--- src/rtl/mul_ex_stage.sv ---
// mul_ex_stage: iterative radix-2 shift-add multiplier for the multi-cycle EX path.
// Produces the low DATA_WIDTH bits of a*b, one multiplier bit per cycle, and
// holds the result for the WB stage until the WB port is free (MEM has priority).
// Optional build macro: MUL_EARLY_OUT_EN -- finish as soon as the remaining
// multiplier bits are all zero instead of always iterating DATA_WIDTH times.
module mul_ex_stage #(
    parameter int DATA_WIDTH     = 32,
    parameter int REGISTER_WIDTH = 5
) (
    input  logic                      clk_i,
    input  logic                      rst_i,
    input  logic                      start_i,
    input  logic [DATA_WIDTH-1:0]     a_i,
    input  logic [DATA_WIDTH-1:0]     b_i,
    input  logic [REGISTER_WIDTH-1:0] wr_reg_i,
    input  logic                      flush_i,
    input  logic                      wb_mem_valid_i,
    output logic                      busy_o,
    output logic                      ex_valid_o,
    output logic [REGISTER_WIDTH-1:0] ex_wr_reg_o,
    output logic [DATA_WIDTH-1:0]     ex_result_o
);

    localparam int CNT_W = $clog2(DATA_WIDTH) + 1;
    localparam logic [CNT_W-1:0] LAST_CNT = CNT_W'(DATA_WIDTH - 1);

    typedef enum logic [1:0] {
        ST_IDLE = 2'd0,
        ST_BUSY = 2'd1,
        ST_DONE = 2'd2
    } state_t;

    state_t                    state_reg, state_next;
    logic [DATA_WIDTH-1:0]     acc_reg, acc_next;
    logic [DATA_WIDTH-1:0]     mcand_reg, mcand_next;
    logic [DATA_WIDTH-1:0]     mplier_reg, mplier_next;
    logic [CNT_W-1:0]          cnt_reg, cnt_next;
    logic [REGISTER_WIDTH-1:0] dst_reg, dst_next;

    logic consume;
    logic load;
    logic last_iter;

    // A result leaves DONE only when MEM does not own the WB port this cycle.
    assign consume = (state_reg == ST_DONE) && !wb_mem_valid_i;

    // New operands are accepted from IDLE or in the consume cycle (back-to-back);
    // a start that coincides with a flush is dropped.
    assign load = start_i && !flush_i && ((state_reg == ST_IDLE) || consume);

`ifdef MUL_EARLY_OUT_EN
    // Stop once no set multiplier bits remain after this iteration's shift.
    assign last_iter = (cnt_reg == LAST_CNT) || (mplier_reg[DATA_WIDTH-1:1] == '0);
`else
    assign last_iter = (cnt_reg == LAST_CNT);
`endif

    // State and datapath registers; async reset clears everything.
    always_ff @(posedge clk_i or posedge rst_i) begin
        if (rst_i) begin
            state_reg  <= ST_IDLE;
            acc_reg    <= '0;
            mcand_reg  <= '0;
            mplier_reg <= '0;
            cnt_reg    <= '0;
            dst_reg    <= '0;
        end else begin
            state_reg  <= state_next;
            acc_reg    <= acc_next;
            mcand_reg  <= mcand_next;
            mplier_reg <= mplier_next;
            cnt_reg    <= cnt_next;
            dst_reg    <= dst_next;
        end
    end

    // Next-state and shift-add iteration; flush overrides every transition.
    always_comb begin
        state_next  = state_reg;
        acc_next    = acc_reg;
        mcand_next  = mcand_reg;
        mplier_next = mplier_reg;
        cnt_next    = cnt_reg;
        dst_next    = dst_reg;

        case (state_reg)
            ST_IDLE: begin
                // load handled below
            end
            ST_BUSY: begin
                if (mplier_reg[0]) begin
                    acc_next = acc_reg + mcand_reg;
                end
                mcand_next  = mcand_reg << 1;
                mplier_next = mplier_reg >> 1;
                cnt_next    = cnt_reg + 1'b1;
                if (last_iter) begin
                    state_next = ST_DONE;
                end
            end
            ST_DONE: begin
                if (consume) begin
                    state_next = ST_IDLE;
                end
            end
            default: begin
                state_next = ST_IDLE;
            end
        endcase

        if (load) begin
            mcand_next  = a_i;
            mplier_next = b_i;
            dst_next    = wr_reg_i;
            acc_next    = '0;
            cnt_next    = '0;
            state_next  = ST_BUSY;
        end

        // acc is intentionally left alone; the result is meaningless while invalid.
        if (flush_i) begin
            state_next = ST_IDLE;
        end
    end

    assign ex_valid_o  = (state_reg == ST_DONE);
    assign ex_result_o = acc_reg;
    assign ex_wr_reg_o = dst_reg;
    assign busy_o      = (state_reg == ST_BUSY) || ((state_reg == ST_DONE) && wb_mem_valid_i);

endmodule

--- config.mk ---
export PLATFORM = ihp-sg13g2
export DESIGN_NAME = mul_ex_stage
export DESIGN_NICKNAME = d
export VERILOG_FILES = /design/src/rtl/mul_ex_stage.sv
export SDC_FILE = /design/constraint.sdc
export NUM_CORES = 1
export LEC_CHECK = 0
export BUFFER_PORTS_ARGS = -buffer_cell sg13g2_buf_1
export CAP_MARGIN = 20
export CORE_MARGIN = 30
export CORE_UTILIZATION = 55
export CTS_CLUSTER_DIAMETER = 200
export DETAILED_ROUTE_END_ITERATION = 6
export PLACE_DENSITY = 0.81
export SETUP_SLACK_MARGIN = 0.3
export SYNTH_ARGS = -nofsm -noshare
export SYNTH_HDL_FRONTEND = slang
export SYNTH_SLANG_ARGS = --single-unit
--- constraint.sdc ---
create_clock -name clk_i -period 3.75 [get_ports clk_i]
set_input_delay 0.75 -clock clk_i [delete_from_list [all_inputs] [get_ports clk_i]]
set_output_delay 0.75 -clock clk_i [all_outputs]
set_load 0.02 [all_outputs]
--- ihp-sg13g2_excerpts/config.mk ---
# From ihp-sg13g2/config.mk (excerpt)
# A value set with ?= is a default, which the design's own settings replace.
export DONT_USE_CELLS += \
sg13g2_lgcp_1 \
sg13g2_sighold \
sg13g2_slgcp_1 \
sg13g2_dfrbp_2
export MIN_ROUTING_LAYER    ?= Metal2
export MAX_ROUTING_LAYER    ?= Metal5
--- ihp-sg13g2_excerpts/tech.lef ---
# From ihp-sg13g2/lef/sg13g2_tech.lef (excerpt)
LAYER Metal2
  TYPE ROUTING ;
  DIRECTION VERTICAL ;
  PITCH 0.48 ;
  WIDTH 0.20 ;
END Metal2
LAYER Metal3
  TYPE ROUTING ;
  DIRECTION HORIZONTAL ;
  PITCH 0.42 ;
  WIDTH 0.20 ;
END Metal3
LAYER Metal4
  TYPE ROUTING ;
  DIRECTION VERTICAL ;
  PITCH 0.48 ;
  WIDTH 0.20 ;
END Metal4
LAYER Metal5
  TYPE ROUTING ;
  DIRECTION HORIZONTAL ;
  PITCH 0.42 ;
  WIDTH 0.20 ;
END Metal5
# From ihp-sg13g2/lef/sg13g2_stdcell.lef (excerpt)
SITE CoreSite
  CLASS CORE ;
  SIZE 0.48 BY 3.78 ;
END CoreSite
--- ihp-sg13g2_excerpts/setRC.tcl ---
# From ihp-sg13g2/setRC.tcl (excerpt)
# Resistance in kohm and capacitance in pF, per um of wire. Final timing uses extracted values instead.
set_layer_rc -layer Metal2 -resistance 2.53519E-03 -capacitance 1.69121E-04
set_layer_rc -layer Metal3 -resistance 1.54329E-03 -capacitance 1.82832E-04
set_layer_rc -layer Metal4 -resistance 6.31424E-04 -capacitance 1.66454E-04
set_layer_rc -layer Metal5 -resistance 6.84051E-04 -capacitance 8.57431E-05
set_wire_rc -signal -resistance 2.07259E-03 -capacitance 1.73072E-04
set_wire_rc -clock -resistance 2.48603E-03 -capacitance 1.44812E-04
--- ihp-sg13g2_excerpts/cells.lib ---
/* An excerpt, not the whole library; the values are those that the flow read. It holds, for a
   selection of cell families, the type with the most instances after synthesis (run 1). Some cells
   of the worst setup path after layout (run 1) are included. Some of that path's arcs have their
   delay table, with only the index points near the path's slews and loads. Where several tables fit
   an arc's edges, the slowest sets its delay; tables that set no delay on this path are left out.
   Other cells, attributes and tables are omitted. */
/* ihp-sg13g2/lib/sg13g2_stdcell_typ_1p20V_25C.lib */
library (sg13g2_stdcell_typ_1p20V_25C) {
  delay_model : table_lookup;
  capacitive_load_unit (1,pf);
  leakage_power_unit : "1pW";
  time_unit : "1ns";
  voltage_unit : "1V";
  input_threshold_pct_fall : 50;
  input_threshold_pct_rise : 50;
  nom_temperature : 25;
  nom_voltage : 1.2;
  output_threshold_pct_fall : 50;
  output_threshold_pct_rise : 50;
  slew_lower_threshold_pct_fall : 20;
  slew_lower_threshold_pct_rise : 20;
  slew_upper_threshold_pct_fall : 80;
  slew_upper_threshold_pct_rise : 80;
  operating_conditions (sg13g2_stdcell_typ_1p20V_25C) {
    process : 1;
    temperature : 25;
    voltage : 1.2;
  }
  lu_table_template (TIMING_DELAY_7x7ds1) {
    variable_1 : input_net_transition;
    variable_2 : total_output_net_capacitance;
  }
  cell (sg13g2_a21o_2) {
    area : 14.5152;
    pin (X) {
      direction : "output";
      function : "((A1*A2)+B1)";
      timing () {
        related_pin : "A1";
        timing_sense : positive_unate;
        timing_type : combinational;
        when : "!B1";
        cell_rise (TIMING_DELAY_7x7ds1) {
          index_1 ("0.3294, 0.6408, 1.263");
          index_2 ("0.001, 0.0468");
          values ( \
            "0.191153, 0.274413", \
            "0.247527, 0.33768", \
            "0.322095, 0.427355" \
          );
        }
      }
    }
    pin (A1) {
      direction : "input";
      capacitance : 0.00289873;
    }
    pin (A2) {
      direction : "input";
      capacitance : 0.00289238;
    }
    pin (B1) {
      direction : "input";
      capacitance : 0.00274853;
    }
  }
  cell (sg13g2_a221oi_1) {
    area : 14.5152;
    pin (Y) {
      direction : "output";
      function : "!((A1*A2)+(B1*B2)+C1)";
      timing () {
        related_pin : "A1";
        timing_sense : negative_unate;
        timing_type : combinational;
        when : "(A2 * B1 * !B2 * !C1)";
        cell_rise (TIMING_DELAY_7x7ds1) {
          index_1 ("0.0186, 0.0966");
          index_2 ("0.001, 0.0234");
          values ( \
            "0.10679, 0.30735", \
            "0.135137, 0.3378" \
          );
        }
      }
    }
    pin (A1) {
      direction : "input";
      capacitance : 0.00296655;
    }
    pin (A2) {
      direction : "input";
      capacitance : 0.00300247;
    }
    pin (B1) {
      direction : "input";
      capacitance : 0.00292453;
    }
    pin (B2) {
      direction : "input";
      capacitance : 0.00302059;
    }
    pin (C1) {
      direction : "input";
      capacitance : 0.0028559;
    }
  }
  cell (sg13g2_a22oi_1) {
    area : 10.8486;
    pin (Y) {
      direction : "output";
      function : "!((A1*A2)+(B1*B2))";
      timing () {
        related_pin : "A1";
        timing_sense : negative_unate;
        timing_type : combinational;
        when : "(A2 * B1)";
        cell_fall (TIMING_DELAY_7x7ds1) {
          index_1 ("0.0186, 0.0966, 0.174");
          index_2 ("0.001, 0.0234, 0.039, 0.0648");
          values ( \
            "0.0444888, 0.13967, 0.203851, 0.309468", \
            "0.0760862, 0.181709, 0.246306, 0.351995", \
            "0.0964667, 0.219119, 0.286968, 0.394017" \
          );
        }
      }
    }
    pin (A1) {
      direction : "input";
      capacitance : 0.00310361;
    }
    pin (A2) {
      direction : "input";
      capacitance : 0.00309569;
    }
    pin (B1) {
      direction : "input";
      capacitance : 0.00303787;
    }
    pin (B2) {
      direction : "input";
      capacitance : 0.00301539;
    }
  }
  cell (sg13g2_dfrbpq_1) {
    area : 48.9888;
    cell_leakage_power : 510.516;
    pin (Q) {
      direction : "output";
      function : "IQ";
      timing () {
        related_pin : "CLK";
        timing_sense : non_unate;
        timing_type : rising_edge;
        cell_rise (TIMING_DELAY_7x7ds1) {
          index_1 ("0.0186, 0.0966");
          index_2 ("0.0234, 0.039");
          values ( \
            "0.221556, 0.264872", \
            "0.259702, 0.303134" \
          );
        }
      }
    }
    pin (CLK) {
      direction : "input";
      capacitance : 0.00276968;
    }
    pin (D) {
      direction : "input";
      capacitance : 0.00141962;
    }
    pin (RESET_B) {
      direction : "input";
      capacitance : 0.00508666;
    }
    ff (IQ,IQN) {
      clear : "RESET_B'";
      clocked_on : "CLK";
      next_state : "D";
    }
  }
  cell (sg13g2_nand2_1) {
    area : 7.2576;
    cell_leakage_power : 81.2456;
    pin (Y) {
      direction : "output";
      function : "!(A*B)";
    }
    pin (A) {
      direction : "input";
      capacitance : 0.00288593;
    }
    pin (B) {
      direction : "input";
      capacitance : 0.00297812;
    }
  }
  cell (sg13g2_nand3_1) {
    area : 9.072;
    pin (Y) {
      direction : "output";
      function : "!(A*B*C)";
      timing () {
        related_pin : "C";
        timing_sense : negative_unate;
        timing_type : combinational;
        cell_fall (TIMING_DELAY_7x7ds1) {
          index_1 ("0.174, 0.3294");
          index_2 ("0.001, 0.0234");
          values ( \
            "0.099889, 0.250183", \
            "0.123249, 0.295429" \
          );
        }
      }
    }
    pin (A) {
      direction : "input";
      capacitance : 0.00287977;
    }
    pin (B) {
      direction : "input";
      capacitance : 0.00300949;
    }
    pin (C) {
      direction : "input";
      capacitance : 0.00297917;
    }
  }
  cell (sg13g2_o21ai_1) {
    area : 9.072;
    cell_leakage_power : 126.64;
    pin (Y) {
      direction : "output";
      function : "!((A1+A2)*B1)";
      timing () {
        related_pin : "A2";
        timing_sense : negative_unate;
        timing_type : combinational;
        cell_rise (TIMING_DELAY_7x7ds1) {
          index_1 ("0.0186, 0.0966, 0.174");
          index_2 ("0.001, 0.0234");
          values ( \
            "0.0584838, 0.216364", \
            "0.0878974, 0.251992", \
            "0.108542, 0.286795" \
          );
        }
      }
    }
    pin (A1) {
      direction : "input";
      capacitance : 0.00337155;
    }
    pin (A2) {
      direction : "input";
      capacitance : 0.0033406;
    }
    pin (B1) {
      direction : "input";
      capacitance : 0.00320963;
    }
  }
  cell (sg13g2_xnor2_1) {
    area : 14.5152;
    pin (Y) {
      direction : "output";
      function : "!(A^B)";
      timing () {
        related_pin : "B";
        timing_sense : positive_unate;
        timing_type : combinational;
        when : "A";
        cell_rise (TIMING_DELAY_7x7ds1) {
          index_1 ("0.0186, 0.0966");
          index_2 ("0.001, 0.0234");
          values ( \
            "0.0680719, 0.134896", \
            "0.100331, 0.168662" \
          );
        }
      }
    }
    pin (A) {
      direction : "input";
      capacitance : 0.00562179;
    }
    pin (B) {
      direction : "input";
      capacitance : 0.00508831;
    }
  }
}
### Use of the excerpt's cells after synthesis (run 1)

Instances and area:

| cell | count | area (µm²) |
|---|---|---|
| nand2_1 | 148 | 1074.1 |
| dfrbpq_1 | 109 | 5339.8 |
| o21ai_1 | 101 | 916.3 |
| a22oi_1 | 47 | 509.9 |
| xnor2_1 | 22 | 319.3 |
| nand3_1 | 10 | 90.7 |
| a221oi_1 | 7 | 101.6 |
| a21o_2 | 1 | 14.5 |
| other types (22) | 354 | 3342.1 |
| total | 799 | 11708.4 |

### Worst setup path after layout (run 1), arc by arc

Extracted parasitics: loads include the wires, and delays are computed at the effective capacitance, not at the whole load.

| launch | value |
|---|---|
| path kind | reg-to-reg |
| clock arrival at the launching flip-flop | 0.2975 ns |

Arc by arc:

| cell | timing arc | transitions | wire delay to the input (ns) | input slew (ns) | fanout | load (pF) | cell delay (ns) | output arrival (ns) |
|---|---|---|---|---|---|---|---|---|
| dfrbpq_1 | CLK->Q | rise->rise | 0.0000 | 0.0289 | 7 | 0.0326 | 0.2520 | 0.5494 |
| a22oi_1 | A1->Y | rise->fall | 0.0005 | 0.1378 | 1 | 0.0049 | 0.1067 | 0.6566 |
| o21ai_1 | A2->Y | fall->rise | 0.0000 | 0.0728 | 2 | 0.0079 | 0.1290 | 0.7856 |
| nand2_1 | B->Y | rise->fall | 0.0001 | 0.1153 | 2 | 0.0079 | 0.0968 | 0.8824 |
| a221oi_1 | A1->Y | fall->rise | 0.0001 | 0.0642 | 4 | 0.0232 | 0.3230 | 1.2055 |
| a21o_2 | A1->X | rise->rise | 0.0005 | 0.3434 | 3 | 0.0154 | 0.2199 | 1.4258 |
| a22oi_1 | A1->Y | rise->fall | 0.0002 | 0.0562 | 5 | 0.0257 | 0.1693 | 1.5954 |
| o21ai_1 | A2->Y | fall->rise | 0.0004 | 0.1669 | 4 | 0.0154 | 0.2202 | 1.8161 |
| nand3_1 | C->Y | rise->fall | 0.0002 | 0.1938 | 2 | 0.0078 | 0.1495 | 1.9658 |
| a21oi_1 | A2->Y | fall->rise | 0.0000 | 0.1031 | 1 | 0.0076 | 0.1252 | 2.0910 |
| xnor2_1 | B->Y | rise->rise | 0.0001 | 0.0921 | 2 | 0.0073 | 0.1177 | 2.2088 |
| a21o_1 | A2->X | rise->rise | 0.0001 | 0.0963 | 1 | 0.0033 | 0.1252 | 2.3341 |
| a21o_1 | A2->X | rise->rise | 0.0000 | 0.0318 | 1 | 0.0032 | 0.0971 | 2.4312 |

| end of the path | value |
|---|---|
| arrival | 2.4312 ns |
| data required time | 3.9258 ns |
| path slack | 1.4946 ns |

==> parameters.txt, run 1 <==
Parameter                              Value

Final layout
  Ratio of cells with drive above 1 in the final layout ... 1.93%
  Layout overhead on the synthesized area ... 12.7%
  Number of fill cells in the layout ... 1,093
  # diodes ... 0
  Post-route standard cell area excluding fillers ... 13,200 um2
  Layout Nets ... around 1k
  Most frequent cells in the layout ... sg13g2_buf_1 (185), sg13g2_nand2_1 (148), sg13g2_dfrbpq_1 (109), sg13g2_o21ai_1 (101), sg13g2_a21oi_1 (53)
  Most common library cell in the layout ignoring fill and taps ... sg13g2_buf_1
  Final standard cell utilization of the core ... approximately 63%
  Number of standard cells in the layout, taps in and fillers out ... 932

Synthesis
  Ranking of synthesized cells by area ... sg13g2_dfrbpq_1 (46%), sg13g2_nand2_1 (9.2%), sg13g2_o21ai_1 (7.8%), sg13g2_a22oi_1 (4.4%), sg13g2_a21oi_1 (4.1%)
  Synthesized-area fraction occupied by ao, oa, aoi and oai cells ... 19.6%
  Simple-gate share of the synthesized area ... between 20% and 30%
  Synth warnings ... 1
  Share of synthesized area occupied by flip-flops and latches ... between 40% and 50%
  Synth Register Bits ... 109
  Xor/xnor cell area share of the yosys netlist ... 5.58%
  Mux share of post-synthesis cell area ... ~1.2%
  Area fraction of the dominant cell type after synthesis ... 45.6%
  Net Count, Synth ... 873
  Largest family of logic cells by synthesized area ... simple AND/OR/NAND/NOR gates
  Mean instance size in the synthesized netlist ... 14.7 um2
  Netlist area before placement ... ~12,000 um2
  Top cell type by total area after synthesis ... sg13g2_dfrbpq_1
  Synth Instances ... 799
  Number of distinct library cell variants in the gate-level netlist after synthesis ... 30

Worst setup path
  Critical path arrival ... between 2 and 2.5 ns
  Crit end category ... flip-flop
  Crit start category ... flip-flop
  Required arrival time at the worst endpoint ... roughly 3.9 ns
  Maximum fanout along the worst path ... 7
  Stage delay of the slowest cell on the critical path ... between 0.3 and 0.4 ns
  Worst path cell trace ... a22oi_1 > o21ai_1 > nand2_1 > a221oi_1 > a21o_2 > a22oi_1 > o21ai_1 > nand3_1 > a21oi_1 > xnor2_1 > a21o_1 > a21o_1
  Library cell contributing the largest single delay on the critical path ... sg13g2_a221oi_1
  Critical path class ... reg -> reg

STA
  Final-report hold violation count ... 0
  Final cycle utilization of the critical path ... 60.1%
  Worst clock skew ... 0.00813 ns
  Total setup violations reported at the end of the flow ... 0
  Number of max-fanout violations in the final report ... 1
  RSZ-0062 raised after global routing ... no
  Final Worst Setup Slack ... 1.49 ns
  Final worst hold slack ... 0.286 ns
  Peak clock frequency supported by timing ... 443 MHz
  Setup TNS after final layout ... 0 ns
  Transition time of the tightest slew-check pin ... 0.431 ns
  Worst rel slew slack ... 82.8%
  Number of max-slew violations in the final report ... 0
  Minimum clock period after layout ... 2.26 ns

Die
  Die Span Y ... 206 um
  Effective utilization at floorplan ... between 50% and 60%
  Number of well-tap cells placed ... 0
  Die boundary width ... 206 um
  Total I/O pin count ... 113
  Core outline area ... approximately 21,000 um2
  Die area ... 42,400 um2
  Std cell rows ... 38

Clock network
  Buffer count from post-CTS setup fixing ... 0
  Clock tree root driver cell ... sg13g2_buf_8
  Clock-pin slew on the worst setup and hold paths ... 0.03 ns
  CTS H-Tree Depth ... 4
  Number of buffers created by CTS ... 17
  Cts hold-fix bufs ... 0
  Clock tree from TritonCTS ... done
  Total of cells resized after clock tree synthesis ... 0
  Number of sinks handled by clock tree synthesis ... 109
  Clk Latency, worst-skew pair ... approximately 0.30 ns
  Clock Path Buffers ... 2

Routing
  DRT iter0 DRCs ... 326
  Detailed-route wire length per cell ... 24.7 um
  Detailed-route wire length ... around 23,000 um
  Number of iterations in the first detailed-routing pass ... 4
  Post-detailed-route count of antenna-violating nets ... 0
  Vias per Instance ... 6.04
  Total number of vias ... between 5k and 6k
  DRC violation count after routing ... 0

Placed design
  Post-DP Area ... 12,400 um2
  Final Wtd Congestion ... 0.545
  DP Cell Count ... 912
  Minimum setup slack after placement ... 1.41 ns
  HPWL Detailed ... 18,300 um
  Number of buffer cells added on primary ports ... 112

Power
  Areal power density over the cells ... 325 nW/um2
  PnR Total Power ... 4.28 mW
  Maximum vdd ir drop ... 4.18 mV
  Total leakage power ... 551 nW

GRT
  Number of global-route vias before repair ... 5,477
  Initial antenna violation count ... 0
  Largest net degree at the start of global routing ... 17
  Total global-route track usage ... under 10%
  First-pass GRT wire length ... 35,400 um
  GR Overflow Total ... 0

Outcome
  Failing checks ... max-fanout violations
  Run status ... finished with violations

Run
  Maximum Capacitance Violations ... 0

Hold path
  Worst min path class ... reg -> reg
## path summary, 6_finish.rpt
check,startpoint,end,slack (ns),depth (start not counted)
hold reg to reg,mplier_reg[14]$_DFFE_PP0P_,mplier_reg[14]$_DFFE_PP0P_,0.29,2
setup / recovery,mcand_reg[5]$_DFFE_PP0P_,ex_result_o[26]$_DFFE_PP0P_,1.49,12
hold / removal,mplier_reg[14]$_DFFE_PP0P_,mplier_reg[14]$_DFFE_PP0P_,0.29,2
min in group asynchronous,rst_i,mplier_reg[16]$_DFFE_PP0P_,0.77,2
setup reg to reg,mcand_reg[5]$_DFFE_PP0P_,ex_result_o[26]$_DFFE_PP0P_,1.49,12
max in group asynchronous,rst_i,ex_result_o[11]$_DFFE_PP0P_,2.03,6
## routing by layer
metal | vias to the layer above | track usage [%] | wire (um)
Metal5 | - | 0 | 0
Metal4 | 0 | 0 | 659
Metal3 | 117 | 11.8 | 10500
Metal2 | 2456 | 17.4 | 11900
Metal1 | 3056 | - | -
## cells in the mapped netlist, drive strengths merged
| master | number |
|---|---|
| a21o | 22 |
| a21oi | 53 |
| a221oi | 7 |
| a22oi | 47 |
| and2 | 40 |
| and3 | 3 |
| and4 | 1 |
| buf | 72 |
| dfrbpq | 109 |
| inv | 23 |
| mux2 | 8 |
| nand2 | 148 |
| nand2b | 6 |
| nand3 | 10 |
| nand3b | 2 |
| nand4 | 7 |
| nor2 | 52 |
| nor2b | 5 |
| nor3 | 13 |
| nor4 | 3 |
| o21ai | 101 |
| or2 | 16 |
| or3 | 2 |
| or4 | 4 |
| xnor2 | 22 |
| xor2 | 23 |
## worst max-delay path, delay by kind of cell (launching register included)
kind,cells,cell delay (ns)
AO/OA/AOI/OAI,9,1.53
AND/OR/NAND/NOR,2,0.25
XOR/XNOR,1,0.12
flip-flops,1,0.25
## logic make-up after synthesis
logic type,Yosys count
AOI/OAI and AO/OA,230
xor gates and xnor gates,45
DFF,109
buffers and inverters,95
and+or+nand+nor,312
muxes,8
## area by class of cell
class                      count  area [um2]  area share [%]
inverter                      23         125           0.948
clock buffer                  17         749            5.68
clock inverter                 3        16.3           0.124
sequential                   109        5340            40.4
timing repair buffer         185        1340            10.2
multi-input combinational    595        5630            42.6
## power breakdown
group / total, mW / internal (mW) / switching, mW
sequential: 2.32 / 2.06 / 0.262
combinational: 0.993 / 0.413 / 0.580
clock: 0.970 / 0.641 / 0.329
total: 4.28 / 3.11 / 1.17
(Power assumes the default switching activity.)
==> run 2: changes to the inputs <==
--- a/config.mk
+++ b/config.mk
@@ -8,10 +8,10 @@
 export BUFFER_PORTS_ARGS = -buffer_cell sg13g2_buf_1
 export CAP_MARGIN = 20
 export CORE_MARGIN = 30
-export CORE_UTILIZATION = 55
+export CORE_UTILIZATION = 52
 export CTS_CLUSTER_DIAMETER = 200
 export DETAILED_ROUTE_END_ITERATION = 6
-export PLACE_DENSITY = 0.81
+export PLACE_DENSITY = 0.8
 export SETUP_SLACK_MARGIN = 0.3
 export SYNTH_ARGS = -nofsm -noshare
 export SYNTH_HDL_FRONTEND = slang
==> constraint.sdc (replaced) <==
create_clock -name clk_i -period 1.9 [get_ports clk_i]
set_input_delay 0.38 -clock clk_i [delete_from_list [all_inputs] [get_ports clk_i]]
set_output_delay 0.38 -clock clk_i [all_outputs]
set_load 0.02 [all_outputs]
==> parameters.txt, run 2 (synthesized netlist as in run 1, its figures left out) <==
Parameter                              Value

Die
  Effective utilization at floorplan ... about 53%
  Core outline area ... 22,100 um2
  Die area ... 44,100 um2
  Die boundary width ... about 210 um
  Std cell rows ... 39
  Total I/O pin count ... 113
  Number of well-tap cells placed ... 0
  Die Span Y ... around 210 um

STA
  Minimum clock period after layout ... 2.08 ns
  Number of max-fanout violations in the final report ... 1
  Worst clock skew ... 0.00802 ns
  Worst rel slew slack ... 85.1%
  Final cycle utilization of the critical path ... 110%
  Peak clock frequency supported by timing ... 480 MHz
  Transition time of the tightest slew-check pin ... around 0.37 ns
  Total setup violations reported at the end of the flow ... 9
  RSZ-0062 raised after global routing ... yes
  Setup TNS after final layout ... -0.752 ns
  Final Worst Setup Slack ... -0.185 ns
  Number of max-slew violations in the final report ... 0
  Final-report hold violation count ... 0

Worst setup path
  Library cell contributing the largest single delay on the critical path ... sg13g2_dfrbpq_2
  Stage delay of the slowest cell on the critical path ... 0.19 ns
  Critical path class ... reg -> reg
  Critical path arrival ... ~2.3 ns
  Worst path cell trace ... or2_1 > a221oi_1 > o21ai_1 > a21o_1 > a21o_1 > a22oi_1 > buf_1 > buf_1 > buf_1 > buf_1 > buf_1 > buf_1 > buf_1 > buf_1 > xnor2_1 > o21ai_1 > a22oi_1 > inv_1
  Origin of the critical flop-to-flop path ... ex_result_o[20]$_DFFE_PP0P_
  Crit start category ... flip-flop
  Reg-to-reg setup timing slack ... -0.18 ns
  Maximum fanout along the worst path ... 4
  Required arrival time at the worst endpoint ... between 2 and 2.5 ns
  Worst-case reg-to-reg path depth ... 18
  Most frequent cell on the critical path ... sg13g2_buf_1
  Crit end category ... flip-flop
  Worst flop-to-flop path endpoint ... ex_result_o[24]$_DFFE_PP0P_

Final layout
  Layout Nets ... 1,113
  Ratio of cells with drive above 1 in the final layout ... 6.28%
  Most common library cell in the layout ignoring fill and taps ... sg13g2_buf_1
  Most frequent cells in the layout ... sg13g2_buf_1 (293), sg13g2_nand2_1 (143), sg13g2_o21ai_1 (101), sg13g2_dfrbpq_1 (92), sg13g2_nor2_1 (49)
  # diodes ... 0
  Number of fill cells in the layout ... 1,157
  Layout overhead on the synthesized area ... 21.2%

GRT
  Largest net degree at the start of global routing ... 17
  Number of global-route vias before repair ... 6,065
  First-pass GRT wire length ... just under 40,000 um
  Total global-route track usage ... 7.58%
  Initial antenna violation count ... 0
  GR Overflow Total ... 0

Hold path
  Number of cells on the worst hold path ... 3
  Hold path startpoint ... a_i[27]
  Worst min path class ... in -> reg
  End point of the worst hold path ... mcand_reg[27]$_DFFE_PP0P_

Placed design
  Final Wtd Congestion ... 0.537
  Number of buffer cells added on primary ports ... 112
  HPWL Detailed ... 19,700 um

Clock network
  Clock tree root driver cell ... sg13g2_buf_8
  Clock-pin slew on the worst setup and hold paths ... 0.03 ns
  Clk Latency, worst-skew pair ... around 0.3 ns
  Clock Path Buffers ... 2
  Number of sinks handled by clock tree synthesis ... 109
  Cts hold-fix bufs ... 0
  Clock tree from TritonCTS ... done
  Number of buffers created by CTS ... 17
  CTS H-Tree Depth ... 4

Power
  Maximum vdd ir drop ... 6.28 mV
  PnR Total Power ... 8.96 mW
  Areal power density over the cells ... 631 nW/um2
  Total leakage power ... 571 nW

Routing
  Detailed-route wire length ... 25,800 um
  Detailed-route wire length per cell ... 24.5 um
  Number of iterations in the first detailed-routing pass ... 5
  Metal3 routed WL ... around 11,000 um
  Detail Route Metal4 WL ... 1480 um
  Total number of vias ... 6,269
  Vias per Instance ... about 6.0
  Post-detailed-route count of antenna-violating nets ... 0
  Length of routed wiring on Metal2 ... 12,800 um
  DRC violation count after routing ... 0
  DRT iter0 DRCs ... between 300 and 400

Run
  Maximum Capacitance Violations ... 0

Outcome
  Run status ... finished with violations
  Failing checks ... max-fanout violations, negative setup slack
run 2: timing repair:
| action | 4_1_cts | 5_1_grt |
|---|---|---|
| endpoints found under the setup margin | 19 | 40 |
| resized for setup | 25 | 5 |
| pin swaps | 43 | 27 |
| setup buffers | 25 | 17 |
| endpoints found under the hold margin | 0 | 0 |
run 2: per-stage QoR:
step / setup WS [ns] / hold WS, ns / utilization [%] / instances / cell area (um2)
final: -0.185 / 0.227 / 64.3 / 1051 / 14200
after global routing: -0.336 / 0.197 / 64.3 / 1051 / 14200
after CTS: -0.0155 / 0.208 / 63.7 / 1034 / 14100
after detailed placement: -0.0447 / 0.280 / 58.7 / 978 / 13000
after global placement: 0.000340 / 0.276 / 58.7 / 978 / 13000
after floorplan: 0.0318 / 0.266 / - / 799 / 11800
run 2: per-layer routing:
metal	vias up	global-route usage [%]	share of wire [%]
Metal1	3287	-	-
Metal2	2770	18.1	50
Metal3	206	12.4	44
Metal4	6	0.392	5.7
Metal5	-	0	0.23
run 2: final cells by class:
type / count / area (um2) / share of cell area (%)
Clock inverter: 3 / 16.3 / 0.115
Timing Repair Buffer: 293 / 2150 / 15.1
Clock buffer: 28 / 829 / 5.84
Sequential cell: 109 / 5370 / 37.8
Inverter: 23 / 129 / 0.907
Multi-Input combinational cell: 595 / 5710 / 40.2
run 2: worst max path at each step:
| stage | end | cells after the start | from | slack, ns |
|---|---|---|---|---|
| finish | ex_result_o[24]$_DFFE_PP0P_ | 18 | ex_result_o[20]$_DFFE_PP0P_ | -0.18 |
| detailed placement | ex_result_o[27]$_DFFE_PP0P_ | 14 | ex_result_o[20]$_DFFE_PP0P_ | -0.04 |
| global placement | ex_result_o[27]$_DFFE_PP0P_ | 14 | ex_result_o[20]$_DFFE_PP0P_ | 0.0003 |
| global route | ex_result_o[24]$_DFFE_PP0P_ | 18 | mcand_reg[5]$_DFFE_PP0P_ | -0.34 |
| CTS | ex_result_o[27]$_DFFE_PP0P_ | 14 | mcand_reg[0]$_DFFE_PP0P_ | -0.02 |
| floorplan | ex_result_o[30]$_DFFE_PP0P_ | 14 | mcand_reg[20]$_DFFE_PP0P_ | 0.03 |
run 2: critical path: cells and delay by family (launching register included):
family          cells  cell delay [ns]
compound gates      7             0.94
simple gates        1             0.11
xor+xnor            1             0.10
buf+inv             9             0.65
flops               1             0.19
run 2: power breakdown:
group / total [mW] / switching (mW) / internal (mW)
sequential: 4.51 / 0.424 / 4.08
clock: 2.01 / 0.679 / 1.33
combinational: 2.44 / 1.42 / 1.02
==> run 3: changes to the inputs <==
--- a/config.mk
+++ b/config.mk
@@ -8,10 +8,11 @@
 export BUFFER_PORTS_ARGS = -buffer_cell sg13g2_buf_1
 export CAP_MARGIN = 20
 export CORE_MARGIN = 30
-export CORE_UTILIZATION = 52
+export CORE_UTILIZATION = 37
 export CTS_CLUSTER_DIAMETER = 200
+export CTS_CLUSTER_SIZE = 8
 export DETAILED_ROUTE_END_ITERATION = 6
-export PLACE_DENSITY = 0.8
+export PLACE_DENSITY = 0.61
 export SETUP_SLACK_MARGIN = 0.3
 export SYNTH_ARGS = -nofsm -noshare
 export SYNTH_HDL_FRONTEND = slang
==> parameters.txt, run 3 (synthesized netlist as in run 1, its figures left out) <==
Parameter                              Value

Outcome
  Run status ... finished with violations
  Failing checks ... max-fanout violations, negative setup slack

Clock network
  Clock tree from TritonCTS ... done
  Clock Path Buffers ... 2
  Number of buffers created by CTS ... 17
  Cts hold-fix bufs ... 0
  Clock tree root driver cell ... sg13g2_buf_8
  Clock-pin slew on the worst setup and hold paths ... 0.03 ns
  Number of sinks handled by clock tree synthesis ... 109
  Clk Latency, worst-skew pair ... 0.30 ns
  CTS H-Tree Depth ... 4

Routing
  Post-detailed-route count of antenna-violating nets ... 0
  Number of iterations in the first detailed-routing pass ... 4
  Vias per Instance ... 5.69
  Detailed-route wire length per cell ... 24.9 um
  DRC violation count after routing ... 0
  DRT iter0 DRCs ... 264
  Detailed-route wire length ... 26,300 um
  Total number of vias ... 5,991

Die
  Number of well-tap cells placed ... 0
  Die area ... ~57,000 um2
  Die boundary width ... 238 um
  Core outline area ... ~32,000 um2
  Effective utilization at floorplan ... between 30% and 40%
  Std cell rows ... 47
  Die Span Y ... 238 um
  Total I/O pin count ... around 110

Worst setup path
  Crit end category ... flip-flop
  Critical path class ... reg -> reg
  Crit start category ... flip-flop
  Buffers and inverters on the worst path ... 3
  Delay-heaviest family, CP ... compound AO/OA/AOI/OAI gates
  Critical path arrival ... 2.19 ns
  Required arrival time at the worst endpoint ... about 2.1 ns
  Reg-to-reg setup timing slack ... -0.10 ns
  Stage delay of the slowest cell on the critical path ... between 0.2 and 0.25 ns
  Maximum fanout along the worst path ... 7
  Library cell contributing the largest single delay on the critical path ... sg13g2_dfrbpq_2
  Worst path cell trace ... or2_1 > and2_2 > a22oi_1 > a221oi_1 > buf_2 > a21o_2 > a22oi_1 > buf_2 > buf_1 > o21ai_1 > nand2_1 > a21o_1 > o21ai_1 > mux2_1 > mux2_1

Placed design
  DP Cell Count ... 977
  HPWL Detailed ... 20,500 um
  Number of buffer cells added on primary ports ... 112
  Post-DP Area ... 13,000 um2
  Final Wtd Congestion ... 0.538
  Minimum setup slack after placement ... -0.0641 ns

Power
  Areal power density over the cells ... roughly 630 nW/um2
  Maximum vdd ir drop ... between 10 and 15 mV
  PnR Total Power ... 8.96 mW
  Total leakage power ... 1140 nW

STA
  Setup TNS after final layout ... -0.440 ns
  RSZ-0062 raised after global routing ... yes
  Total setup violations reported at the end of the flow ... 9
  Number of max-slew violations in the final report ... 0
  Peak clock frequency supported by timing ... between 400 and 500 MHz
  Transition time of the tightest slew-check pin ... 0.378 ns
  Minimum clock period after layout ... around 2 ns
  Final Worst Setup Slack ... -0.102 ns
  Worst clock skew ... approximately 0.0034 ns
  Number of max-fanout violations in the final report ... 1
  Final cycle utilization of the critical path ... 105%
  Final-report hold violation count ... 0
  Worst rel slew slack ... between 80% and 90%

Final layout
  Number of fill cells in the layout ... 1,955
  Number of standard cells in the layout, taps in and fillers out ... 1,053
  Sequential cell area ... 5370 um2
  Most frequent cells in the layout ... sg13g2_buf_1 (282), sg13g2_nand2_1 (143), sg13g2_o21ai_1 (101), sg13g2_dfrbpq_1 (91), sg13g2_nor2_1 (48)
  Layout overhead on the synthesized area ... 22.2%
  Multi-input gate area in the final layout ... 5740 um2
  Post-route standard cell area excluding fillers ... 14,300 um2
  Ratio of cells with drive above 1 in the final layout ... 8.26%
  Layout Nets ... 1,114
  Most common library cell in the layout ignoring fill and taps ... sg13g2_buf_1
  # diodes ... 0

Hold path
  Worst min path class ... in -> reg

GRT
  GR Overflow Total ... 0
  Number of global-route vias before repair ... between 6k and 7k
  Largest net degree at the start of global routing ... 17
  First-pass GRT wire length ... 39,900 um
  Total global-route track usage ... 5.99%
  Initial antenna violation count ... 0

Run
  Maximum Capacitance Violations ... 0
==> run 3: cell count changes in the layout (fill, tap and decap cells not counted), sizes merged <==
cell  delta
buf      +2
==> run 3: final timing paths <==
path                                            start                          end  cells past startpoint
min in group asynchronous                       rst_i   mplier_reg[29]$_DFFE_PP0P_                      3
max in group asynchronous                       rst_i   ex_result_o[0]$_DFFE_PP0P_                      4
min reg2reg                 mplier_reg[5]$_DFFE_PP0P_    mplier_reg[5]$_DFFE_PP0P_                      2
max reg2reg                ex_result_o[2]$_DFFE_PP0P_  ex_result_o[30]$_DFFE_PP0P_                     15
min                                           flush_i     state_reg[1]$_DFFE_PP0P_                      2
max                        ex_result_o[2]$_DFFE_PP0P_  ex_result_o[30]$_DFFE_PP0P_                     15
==> run 3: cell type report <==
cell class              instances  share of cell area, %
multi-input cells             595                   40.1
flip-flops and latches        109                   37.6
repair buffers                294                   15.5
clock buffers                  29                   5.85
inverters                      23                  0.900
clock inverters                 3                  0.114
==> run 3: routing by layer <==
metal   vias up  track usage, %  wire, um  part of all wire [%]
Metal1     3288               -         -                     -
Metal2     2642            13.5     13100                    50
Metal3       61            10.6     12800                    49
Metal4        0          0.0530       366                   1.4
Metal5        -               0         0                     0
==> run 3: report_power, final <==
group	total, mW	switching (mW)	internal (mW)
Clock	2.04	0.703	1.34
Sequential	4.51	0.426	4.08
Combinational	2.41	1.38	1.03
==> run 3: through the flow <==
stage / util, % / hold WS [ns]
2_1_floorplan: - / 0.266
3_3_place_gp: 41.1 / 0.276
3_5_place_dp: 41.1 / 0.279
4_1_cts: 44.5 / 0.205
5_1_grt: 45.3 / 0.209
6_report: 45.3 / 0.224
==> run 3: repair_timing <==
| action | in CTS | in global routing |
|---|---|---|
| gates resized for setup | 31 | 18 |
| setup endpoints to repair | 18 | 37 |
| pin swaps | 42 | 37 |
| setup buffers | 18 | 26 |
